$ cat config.mk
export PLATFORM = asap7
export DESIGN_NAME = logic_unit_arbiter
export DESIGN_NICKNAME = d
export VERILOG_FILES = /design/src/rtl/logic_unit_pkg.sv /design/src/rtl/logic_unit_arbiter_logic_cell.sv /design/src/rtl/logic_unit_arbiter.sv
export SDC_FILE = /design/constraint.sdc
export NUM_CORES = 1
export LEC_CHECK = 0
export ABC_CLOCK_PERIOD_IN_PS = 575
export BUFFER_PORTS_ARGS = -buffer_cell BUFx2_ASAP7_75t_R
export CORE_ASPECT_RATIO = 0.7
export CORE_MARGIN = 0.5
export CORE_UTILIZATION = 50
export CORNER = BC
export CTS_BUF_LIST = BUFx8_ASAP7_75t_R
export DETAILED_ROUTE_END_ITERATION = 7
export PLACE_DENSITY = 0.75
export RECOVER_POWER = 100
export SYNTH_ARGS = -nofsm -noshare
export SYNTH_HDL_FRONTEND = slang
export SYNTH_SLANG_ARGS = --single-unit
$ cat constraint.sdc
# times in ps, capacitances in fF
create_clock -name clk -period 575 [get_ports clk]
set_clock_uncertainty 15 [all_clocks]
set_input_delay 57.5 -clock clk [delete_from_list [all_inputs] [get_ports clk]]
set_output_delay 57.5 -clock clk [all_outputs]
set_load 3 [all_outputs]
$ cat src/rtl/logic_unit_pkg.sv
// Shared types and constants for the logic-unit arbiter and its 1-bit logic cell.
package logic_unit_pkg;

    typedef enum logic [1:0] {
        IDLE = 2'd0,
        RUN  = 2'd1,
        DONE = 2'd2
    } state_e;

    localparam logic OP_OR  = 1'b0;
    localparam logic OP_AND = 1'b1;

    localparam logic REQ0 = 1'b0;
    localparam logic REQ1 = 1'b1;

endpackage

$ cat src/rtl/logic_unit_arbiter_logic_cell.sv
// Shared 1-bit logic cell: AND when sel is OP_AND, OR otherwise.
module logic_cell
    import logic_unit_pkg::*;
(
    input  logic a_bit,
    input  logic b_bit,
    input  logic sel,
    output logic bit_out
);

    assign bit_out = (sel == OP_AND) ? (a_bit & b_bit) : (a_bit | b_bit);

endmodule

$ cat src/rtl/logic_unit_arbiter.sv
// Round-robin arbiter sharing one bit-serial logic cell between two requesters;
// each granted operation is evaluated LSB first, one bit per cycle.
module logic_unit_arbiter
    import logic_unit_pkg::*;
#(
    parameter  int WIDTH = 4,
    localparam int CNT_W = $clog2(WIDTH + 1)
) (
    input  logic             clk,
    input  logic             rst_n,
    input  logic             req0_valid,
    input  logic [WIDTH-1:0] req0_a,
    input  logic [WIDTH-1:0] req0_b,
    input  logic             req0_sel,
    output logic             req0_ready,
    input  logic             req1_valid,
    input  logic [WIDTH-1:0] req1_a,
    input  logic [WIDTH-1:0] req1_b,
    input  logic             req1_sel,
    output logic             req1_ready,
    output logic             res_valid,
    output logic [WIDTH-1:0] res_data,
    output logic             res_id,
    output logic             busy
);

    state_e           state_q;
    state_e           state_d;
    logic [CNT_W-1:0] cnt_q;
    logic [WIDTH-1:0] a_q;
    logic [WIDTH-1:0] b_q;
    logic             sel_q;
    logic             id_q;
    logic [WIDTH-1:0] result_q;
    logic [WIDTH-1:0] res_data_q;
    logic             res_id_q;
    logic             last_grant_q;

    logic             grant_id;
    logic             accept;
    logic             last_bit;
    logic [WIDTH-1:0] bit_mask;
    logic             a_bit;
    logic             b_bit;
    logic             bit_out;
    logic [WIDTH-1:0] next_result;

    // On a tie the requester that did not win last time is granted.
    always_comb begin
        grant_id = REQ0;
        if (req0_valid && req1_valid) begin
            grant_id = ~last_grant_q;
        end else if (req1_valid) begin
            grant_id = REQ1;
        end
    end

    // rst_n gates ready so nothing is reported as accepted while held in reset.
    assign req0_ready = rst_n && (state_q == IDLE) && req0_valid && (grant_id == REQ0);
    assign req1_ready = rst_n && (state_q == IDLE) && req1_valid && (grant_id == REQ1);
    assign accept     = req0_ready || req1_ready;

    assign bit_mask    = WIDTH'(1) << cnt_q;
    assign a_bit       = |(a_q & bit_mask);
    assign b_bit       = |(b_q & bit_mask);
    assign last_bit    = (cnt_q == CNT_W'(WIDTH - 1));
    assign next_result = result_q | ({WIDTH{bit_out}} & bit_mask);

    logic_cell u_logic_cell (
        .a_bit   (a_bit),
        .b_bit   (b_bit),
        .sel     (sel_q),
        .bit_out (bit_out)
    );

    always_ff @(posedge clk or negedge rst_n) begin
        if (!rst_n) begin
            state_q <= IDLE;
        end else begin
            state_q <= state_d;
        end
    end

    always_comb begin
        state_d   = state_q;
        busy      = 1'b0;
        res_valid = 1'b0;
        unique case (state_q)
            IDLE: begin
                if (accept) begin
                    state_d = RUN;
                end
            end
            RUN: begin
                busy = 1'b1;
                if (last_bit) begin
                    state_d = DONE;
                end
            end
            DONE: begin
                busy      = 1'b1;
                res_valid = 1'b1;
                state_d   = IDLE;
            end
            default: begin
                state_d = IDLE;
            end
        endcase
    end

    assign res_data = res_data_q;
    assign res_id   = res_id_q;

    // Operands are captured at the handshake so later input changes cannot
    // disturb the operation in flight.
    always_ff @(posedge clk or negedge rst_n) begin
        if (!rst_n) begin
            cnt_q        <= '0;
            a_q          <= '0;
            b_q          <= '0;
            sel_q        <= 1'b0;
            id_q         <= 1'b0;
            result_q     <= '0;
            res_data_q   <= '0;
            res_id_q     <= 1'b0;
            last_grant_q <= REQ1;
        end else begin
            case (state_q)
                IDLE: begin
                    if (accept) begin
                        a_q          <= (grant_id == REQ1) ? req1_a   : req0_a;
                        b_q          <= (grant_id == REQ1) ? req1_b   : req0_b;
                        sel_q        <= (grant_id == REQ1) ? req1_sel : req0_sel;
                        id_q         <= grant_id;
                        last_grant_q <= grant_id;
                        cnt_q        <= '0;
                        result_q     <= '0;
                    end
                end
                RUN: begin
                    result_q <= next_result;
                    cnt_q    <= cnt_q + CNT_W'(1);
                    // Published one cycle early so res_data is valid in DONE
                    // and holds until the next operation completes.
                    if (last_bit) begin
                        res_data_q <= next_result;
                        res_id_q   <= id_q;
                    end
                end
                default: begin
                end
            endcase
        end
    end

endmodule

==> results.md, run 1 <==
- Status: finished clean
- Die Span Y: 6.21 um
- Leakage power: 11.1 nW
- Drt via density: 5.87
- Max-cap violations: 0
- Critical Setup Path Class: input port to output port
- Hold Path Class: input port to async pin
- Sequential area share after synthesis: 0.489
- Critical path required time: 502 ps
- Critical path arrival: 195 ps
- GRT overflow: 0
- Pwr dens: 14400 nW/um^2
- DR pass1 iterations: 3
- Cell variety after synth: 24
- Pins Over Slew Limit: 0
- Drt wl/cell: 1.33 um
- GPL Wtd Cong: 0.496
- Crit path time final: 267 ps
- Die footprint: 52.4 um^2
- Final setup fails: 0
- Clk buf depth: 2
- CTS Sinks: 25
- Sum Neg Setup Slack: 0 ps
- Post-CTS Resized: 0
- Antenna diode count: 0
- CTS tree: done
- Pin count of the biggest net entering global routing: 27
- Post-CTS Setup Repair Bufs: 0
- Mapped Cells: 138
- Starting Density: 0.511
- Worst-path fanout max: 26
- CTS H-tree depth: 1
- Row cnt: 19
- Yosys reg bits: 25
- Syn_area_per_cell: 0.141 um^2
- Total CTS buffers: 3
- Layout area overhead: 22.0%
- Vias: 1338
- Period utilisation layout: 0.465
- Worst skew pair latency: 35 ps
- Fin. Hold Viols: 0
- Peak VDD IR: 4620 uV
- Slew @ Worst Pin: 91.9 ps
- Number of global-route vias before repair: 1239
- Post-Syn Area: 19.4 um^2
- Worst-path clk slew: 13 ps
- Global-route wire length before repair: 514 um
- Final WS setup: 308 ps
- DPL Wire Length: 240 um
- Horiz. Die Dim: 8.44 um
- Hold buffers post-CTS: 0
- Fraction of layout instances using a drive strength above 1: 0.326
- Pre-CTS setup slack: 314 ps
- Total Nets Final: 213
- Fmax: 3740 MHz
- Max-slew headroom: 0.713
- Clock Root Buffer: BUFx8
- Drt drc: 0
- CP startpoint kind: input port
- Core area: 38.0 um^2
- RSZ-0062 raised after global routing: false
- Ports: 31
- Total Routed Length: 303 um
- Power Total: 0.341 mW
- Global Route Usage Sum: 0.0801
- PortBufs: 30
- Critical Path Sink Type: output port
- DR iter-0 viols: 39
- Post-route antenna net violation count: 0
- Synth warn: 1
-- area by class of cell --
type	count	area [um^2]
well taps	38	1.11
inverters	27	1.21
clock buffers	3	0.525
clock inverters	1	0.0583
flip-flops and latches	25	9.48
multi-input cells	79	8.00
tie cells	25	1.09
fillers	234	14.3
repair buffers	30	2.19
-- sequential cells by signal, indices dropped and copies added (netlist names) --
register and flops:
sel_q 1, res_id 1, state_q 2, result_q 4, res_data 4, last_grant_q 1, cnt_q 3, a_q 4
b_q 4, id_q 1
-- kinds of logic (layout without fill, tap and decap cells) --
kind of cell | count (synthesis) | in the layout | share of synthesized area
other cells | 1 | 25 | 0.00226
simple gates | 39 | 39 | 0.183
fa+ha+maj | 1 | 1 | 0.00677
compound gates | 39 | 39 | 0.230
flops | 25 | 25 | 0.489
buf+inv | 33 | 61 | 0.0895
-- critical path: stages --
cell,delay (ps)
BUFx2,38
AND3x1,34
AND2x2,24
AND2x2,16
BUFx2,16
-- synthesized netlist by cell type, drive strengths merged --
cell type	number	area, um^2
OR3	8	0.700
OAI21	3	0.350
NOR2	1	0.146
DFFASRHQN	25	9.48
MAJ	1	0.131
AOI21	10	1.17
AO33	2	0.292
AND2	6	0.583
TIEHI	1	0.0437
AND3	2	0.190
AO32	4	0.467
AO21	3	0.262
INV	27	1.21
OA211	10	1.17
OA21	6	0.612
NAND2	21	1.84
OA22	1	0.146
BUF	6	0.525
OR2	1	0.0875
-- cells in the final DEF, fill, tap and decap left out, drive strengths merged --
master     Yosys  routed
AOI21         10      10
OAI21          3       3
OA21           6       6
OA211         10      10
OR2            1       1
NAND2         21      21
AND3           2       2
NOR2           1       1
BUF            6      33
OR3            8       8
AO21           3       3
INV           27      28
AND2           6       6
TIEHI          1      25
AO33           2       2
DFFASRHQN     25      25
OA22           1       1
AO32           4       4
MAJ            1       1
-- layer usage --
metal  vias up  global-route usage  wire length (um)
M6           0                   0                 0
M3          80               0.156               141
M4          23              0.0345                28
M2         702               0.192               123
M7           -                   0                 0
M5           0              0.0118                10
M1         533                   -                 -
-- where the power goes --
group          leakage [nW]  internal, mW  switching, mW
clock                 0.489        0.0243         0.0202
sequential             2.93         0.111         0.0283
combinational          7.68        0.0753         0.0813
total                  11.1         0.211          0.130
-- per-stage QoR --
step | std cells | utilization | area, um^2 | hold slack (ps)
CTS | 228 | 0.627 | 23.8 | 19.7
global route | 228 | 0.624 | 23.7 | 19.5
floorplan | 162 | - | 20.4 | 16.7
detailed placement | 224 | 0.612 | 23.2 | 23.5
global placement | 224 | 0.612 | 23.2 | 23.1
finish | 228 | 0.624 | 23.7 | 18.1
-- worst paths after layout --
path / from / endpoint / slack, ps / cells after the start
worst max-delay path: rst_n / req0_ready / 308 / 5
worst min-delay path: rst_n / id_q / 18 / 1
worst max register to register: state_q[0] / b_q[1] / 361 / 5
worst min register to register: last_grant_q / last_grant_q / 24 / 1
max in group asynchronous: rst_n / last_grant_q / 491 / 1
min in group clk: last_grant_q / last_grant_q / 24 / 1
No activity file was read; power rests on OpenSTA's default activity.
==> inputs of run 2 (changes only) <==
--- a/config.mk
+++ b/config.mk
@@ -5,7 +5,7 @@
 export SDC_FILE = /design/constraint.sdc
 export NUM_CORES = 1
 export LEC_CHECK = 0
-export ABC_CLOCK_PERIOD_IN_PS = 575
+export ABC_CLOCK_PERIOD_IN_PS = 245
 export BUFFER_PORTS_ARGS = -buffer_cell BUFx2_ASAP7_75t_R
 export CORE_ASPECT_RATIO = 0.7
 export CORE_MARGIN = 0.5
@@ -13,7 +13,7 @@
 export CORNER = BC
 export CTS_BUF_LIST = BUFx8_ASAP7_75t_R
 export DETAILED_ROUTE_END_ITERATION = 7
-export PLACE_DENSITY = 0.75
+export PLACE_DENSITY = 0.78
 export RECOVER_POWER = 100
 export SYNTH_ARGS = -nofsm -noshare
 export SYNTH_HDL_FRONTEND = slang
==> constraint.sdc (replaced) <==
# times in ps, capacitances in fF
create_clock -name clk -period 245 [get_ports clk]
set_clock_uncertainty 15 [all_clocks]
set_input_delay 24.5 -clock clk [delete_from_list [all_inputs] [get_ports clk]]
set_output_delay 24.5 -clock clk [all_outputs]
set_load 3 [all_outputs]
==> results.md, run 2 (synthesis gave the netlist of run 1 again) <==
- Status: finished, violations left
- Violated checks: hold timing
- RSZ-0062 raised after global routing: false
- Drt wl/cell: 1.35 um
- CTS tree: done
- Starting Density: 0.511
- Pwr dens: 33400 nW/um^2
- Crit path time final: 214 ps
- CP delay by family, top: simple AND/OR/NAND/NOR gates
- Clk buf depth: 2
- Final setup fails: 0
- Placement Cell Area: 23.4 um^2
- Reg2Reg Setup Slack: 33 ps
- Max-slew headroom: 0.705
- Peak VDD IR: 7620 uV
- Drt drc: 0
- Final WS setup: 31.4 ps
- Clock Root Buffer: BUFx8
- CTS H-tree depth: 1
- PortBufs: 30
- Cell repeated most along the worst path: AND2x2
- Global Route Usage Sum: 0.0827
- Global-route wire length before repair: 526 um
- Critical path arrival: 174 ps
- Cells on Worst Hold Path: 4
- Hold Path Class: input port to register
- Die footprint: 52.4 um^2
- Core area: 38.0 um^2
- Ports: 31
- Most common cell after layout, fill and taps aside: BUFx2
- Worst path bufs/invs: 1
- Pin count of the biggest net entering global routing: 26
- Critical Setup Path Class: register to output port
- Row cnt: 19
- Number of global-route vias before repair: 1257
- Final hold slack: -0.798 ps
- Cell at the slowest stage of the critical path: DFFASRHQNx1
- Pre-CTS setup slack: 44.3 ps
- Slew @ Worst Pin: 94.4 ps
- Multi-input gate area: 8.00 um^2
- Pins Over Slew Limit: 0
- Max-cap violations: 0
- Commonest non-fill, non-tap cells in the layout: BUFx2 (33), INVx1 (28), DFFASRHQNx1 (25), TIEHIx1 (25), NAND2x1 (21)
- Critical Path Sink Type: output port
- GRT overflow: 0
- DR iter-0 viols: 14
- Critical path required time: 206 ps
- Hold Path End: b_q[1]
- Vias: 1382
- Antenna diode count: 0
- Horiz. Die Dim: 8.44 um
- Reg-to-Reg End: result_q[3]
- Post-CTS Setup Repair Bufs: 0
- Worst reg2reg path depth: 5
- Fmax: 4680 MHz
- Fin. Hold Viols: 2
- Total Nets Final: 217
- Worst-path fanout max: 5
- GPL Wtd Cong: 0.502
- Layout area overhead: 23.4%
- CP startpoint kind: register
- Min-delay src: req0_b[1]
- Final instance area: 23.9 um^2
- Period utilisation layout: 0.872
- Drt via density: 5.96
- Post-route antenna net violation count: 0
- Total CTS buffers: 3
- Fraction of layout instances using a drive strength above 1: 0.330
- CP max stage delay: 51 ps
- Worst-path clk slew: 16 ps
- Reg2Reg Launch Point: cnt_q[0]
- Fillers: 218
- DPL Wire Length: 248 um
- DR pass1 iterations: 3
- Die Span Y: 6.21 um
- Worst skew pair latency: 36 ps
- Leakage power: 11.3 nW
- Sum Neg Setup Slack: 0 ps
- Final Util: 0.630
- Seq. cell area: 9.48 um^2
- CTS Sinks: 25
- Total Routed Length: 313 um
- CP Cell Sequence: AND3x1, AND2x2, AND2x2, BUFx2
==> run 2: cell types whose count changed in the layout (fill, tap and decap cells not counted), sizes merged <==
| cell | change |
|---|---|
| BUF | +4 |
==> run 2: per-layer routing <==
metal / routed length (um) / vias up / GRT usage / share of wire
M6: 0 / 0 / 0 / 0
M5: 8 / 0 / 0.0154 / 0.026
M2: 123 / 754 / 0.193 / 0.39
M7: 0 / - / 0 / 0
M1: - / 541 / - / -
M3: 158 / 64 / 0.164 / 0.50
M4: 22 / 23 / 0.0353 / 0.070
==> run 2: layout make-up <==
cell class	count	area share
Tie cell	25	0.0457
Inverter	27	0.0494
Timing Repair Buffer	34	0.104
Tap cell	38	0.0463
Clock buffer	3	0.0219
Clock inverter	1	0.00183
Multi-Input combinational cell	79	0.335
Sequential cell	25	0.396
==> run 2: through the flow <==
stage | power [mW] | std cells
5_1_grt | 0.826 | 232
3_5_place_dp | 0.706 | 226
6_report | 0.799 | 232
2_1_floorplan | 0.652 | 162
3_3_place_gp | 0.700 | 226
4_1_cts | 0.809 | 232
==> run 2: what timing repair did <==
| item | 4_1_cts | 5_1_grt |
|---|---|---|
| endpoints found under the hold margin | 27 | 0 |
| hold buffers | 2 | 0 |
| gates resized for setup | 0 | 0 |
==> run 2: worst max path at each step <==
stage                  from    endpoint  slack (ps)  cells after the start
2_1_floorplan    state_q[0]      a_q[0]          57                      6
3_3_place_gp     state_q[0]      a_q[1]          47                      5
3_5_place_dp     state_q[0]      b_q[0]          44                      5
4_1_cts        last_grant_q  req0_ready          32                      5
5_1_grt          state_q[0]  req0_ready          26                      4
6_report         state_q[0]  req0_ready          31                      4
==> run 2: worst reg2reg max path, stage by stage, from the launching register on <==
cell and delay [ps]:
DFFASRHQNx1 68, INVx1 32, NAND2x1 16, AO33x2 23, MAJx2 23, AO32x1 19
==> run 2: report_power, final <==
group,total (mW),internal (mW),switching [mW]
logic,0.368,0.178,0.191
clock network,0.104,0.0567,0.0472
registers,0.326,0.261,0.0654
total,0.799,0.495,0.304
==> inputs of run 3 (changes only) <==
--- a/config.mk
+++ b/config.mk
@@ -5,6 +5,7 @@
 export SDC_FILE = /design/constraint.sdc
 export NUM_CORES = 1
 export LEC_CHECK = 0
+export ABC_AREA = 1
 export ABC_CLOCK_PERIOD_IN_PS = 245
 export BUFFER_PORTS_ARGS = -buffer_cell BUFx2_ASAP7_75t_R
 export CORE_ASPECT_RATIO = 0.7
@@ -13,7 +14,7 @@
 export CORNER = BC
 export CTS_BUF_LIST = BUFx8_ASAP7_75t_R
 export DETAILED_ROUTE_END_ITERATION = 7
-export PLACE_DENSITY = 0.78
+export PLACE_DENSITY = 0.77
 export RECOVER_POWER = 100
 export SYNTH_ARGS = -nofsm -noshare
 export SYNTH_HDL_FRONTEND = slang
==> results.md, run 3 <==
- Status: finished clean
- Fin. Hold Viols: 0
- Placement Cell Area: 24.7 um^2
- Max-slew headroom: 0.743
- Fillers: 231
- Clock Root Buffer: BUFx8
- PortBufs: 30
- Worst-path clk slew: 13 ps
- Critical path arrival: 182 ps
- Total CTS buffers: 3
- Cell variety after synth: 22
- Total Routed Length: 328 um
- Pin count of the biggest net entering global routing: 26
- Pwr dens: 35000 nW/um^2
- CP Cell Sequence: OA21x2, INVx1, AND3x1, BUFx2
- Multi-input gate area: 9.49 um^2
- Final instance area: 25.3 um^2
- Post-synth top area cell: DFFASRHQNx1
- Slew @ Worst Pin: 82.3 ps
- Final Util: 0.648
- Post-Layout Cell Count: 249
- Period utilisation layout: 0.902
- Sum Neg Setup Slack: 0 ps
- Crit path time final: 221 ps
- DR pass1 iterations: 4
- Pre-CTS setup slack: 38.9 ps
- Row cnt: 19
- CTS Sinks: 25
- CTS H-tree depth: 1
- Total Nets Final: 234
- Ports: 31
- RSZ-0062 raised after global routing: false
- Most common cell after layout, fill and taps aside: BUFx2
- Fraction of layout instances using a drive strength above 1: 0.299
- Clk buf depth: 2
- Die Span Y: 6.36 um
- Post-route antenna net violation count: 0
- Max-cap violations: 0
- CP startpoint kind: register
- Top post-synthesis cells by area: DFFASRHQNx1 (46%), AO21x1 (11%), NOR2x1 (9.4%), AND2x2 (6.0%), AOI21x1 (5.1%)
- Power Total: 0.885 mW
- Post-Syn Area: 20.6 um^2
- Leakage power: 11.8 nW
- Critical Path Sink Type: output port
- Number of global-route vias before repair: 1430
- GRT overflow: 0
- Peak VDD IR: 9060 uV
- Synth warn: 1
- Worst-path fanout max: 12
- Global Route Usage Sum: 0.0801
- Final WS setup: 23.9 ps
- Hold Path Class: input port to register
- Final setup fails: 0
- CP max stage delay: 44 ps
- Fmax: 4520 MHz
- CTS tree: done
- GPL Wtd Cong: 0.496
- Die footprint: 55.1 um^2
- Drt drc: 0
- DPL Wire Length: 260 um
- Cell at the slowest stage of the critical path: DFFASRHQNx1
- Critical path required time: 206 ps
- Global-route wire length before repair: 581 um
- Layout area overhead: 23.1%
- Core area: 39.1 um^2
- Mapped Cells: 154
- Ys async rst share: 1.00
- Syn_area_per_cell: 0.133 um^2
- Top cell type's share of synthesized area: 0.461
- Seq. cell area: 9.48 um^2
- Drt wl/cell: 1.32 um
- Yosys reg bits: 25
- DP Cell Count: 244
- Pins Over Slew Limit: 0
- Sequential area share after synthesis: 0.461
- Horiz. Die Dim: 8.66 um
- DR iter-0 viols: 29
- Synth cell count leaders: AO21x1 (25), DFFASRHQNx1 (25), INVx1 (24)
- Final hold slack: 1.03 ps
- Top FF cell, synth: DFFASRHQNx1
- Commonest non-fill, non-tap cells in the layout: BUFx2 (33), INVx1 (26), AO21x1 (25), DFFASRHQNx1 (25), TIEHIx1 (25)
- Drt via density: 5.73
- Starting Density: 0.526
- Vias: 1428
- Antenna diode count: 0
- Critical Setup Path Class: register to output port
- Worst skew pair latency: 34 ps
[run 3: worst max-delay path: cells and delay by family (launching register included)]
kind | cells | cell delay, ps
buf+inv | 2 | 47
flops | 1 | 44
compound gates | 1 | 30
simple gates | 1 | 24
[run 3: what timing repair did]
item	4_1_cts	5_1_grt
setup buffers	0	0
endpoints found under the hold margin	25	0
gates resized for setup	0	0
hold buffers	1	0
[run 3: area by class of cell]
class                   count  area share
well taps                  38      0.0438
clock inverters             1     0.00173
clock buffers               3      0.0207
multi-input cells          98       0.375
tie cells                  25      0.0432
repair buffers             33      0.0950
inverters                  26      0.0461
flip-flops and latches     25       0.374
[run 3: cells by family after synthesis]
group           after synthesis  synth area share
flops                        25             0.461
compound gates               43             0.205
buf+inv                      30            0.0752
other cells                   1           0.00213
simple gates                 55             0.257
[run 3: worst paths after layout]
check / start / to / slack, ps / depth (start not counted)
worst max-delay path: last_grant_q / req0_ready / 24 / 4
worst min-delay path: req0_b[2] / b_q[2] / 1 / 3
worst max register to register: cnt_q[0] / res_data[2] / 37 / 7
worst min register to register: id_q / id_q / 33 / 2
max in group asynchronous: rst_n / last_grant_q / 164 / 3
min in group asynchronous: rst_n / a_q[0] / 11 / 3
[run 3: report_power, final]
part           internal (mW)  total, mW  switching [mW]
registers              0.251      0.319          0.0681
logic                  0.203      0.463           0.260
clock network         0.0567      0.104          0.0470
total                  0.511      0.885           0.375
[run 3: per-layer routing]
metal | global-route usage | wire length [um]
M5 | 0.0168 | 8
M3 | 0.152 | 156
M6 | 0 | 0
M7 | 0 | 0
M2 | 0.197 | 137
M4 | 0.0273 | 26
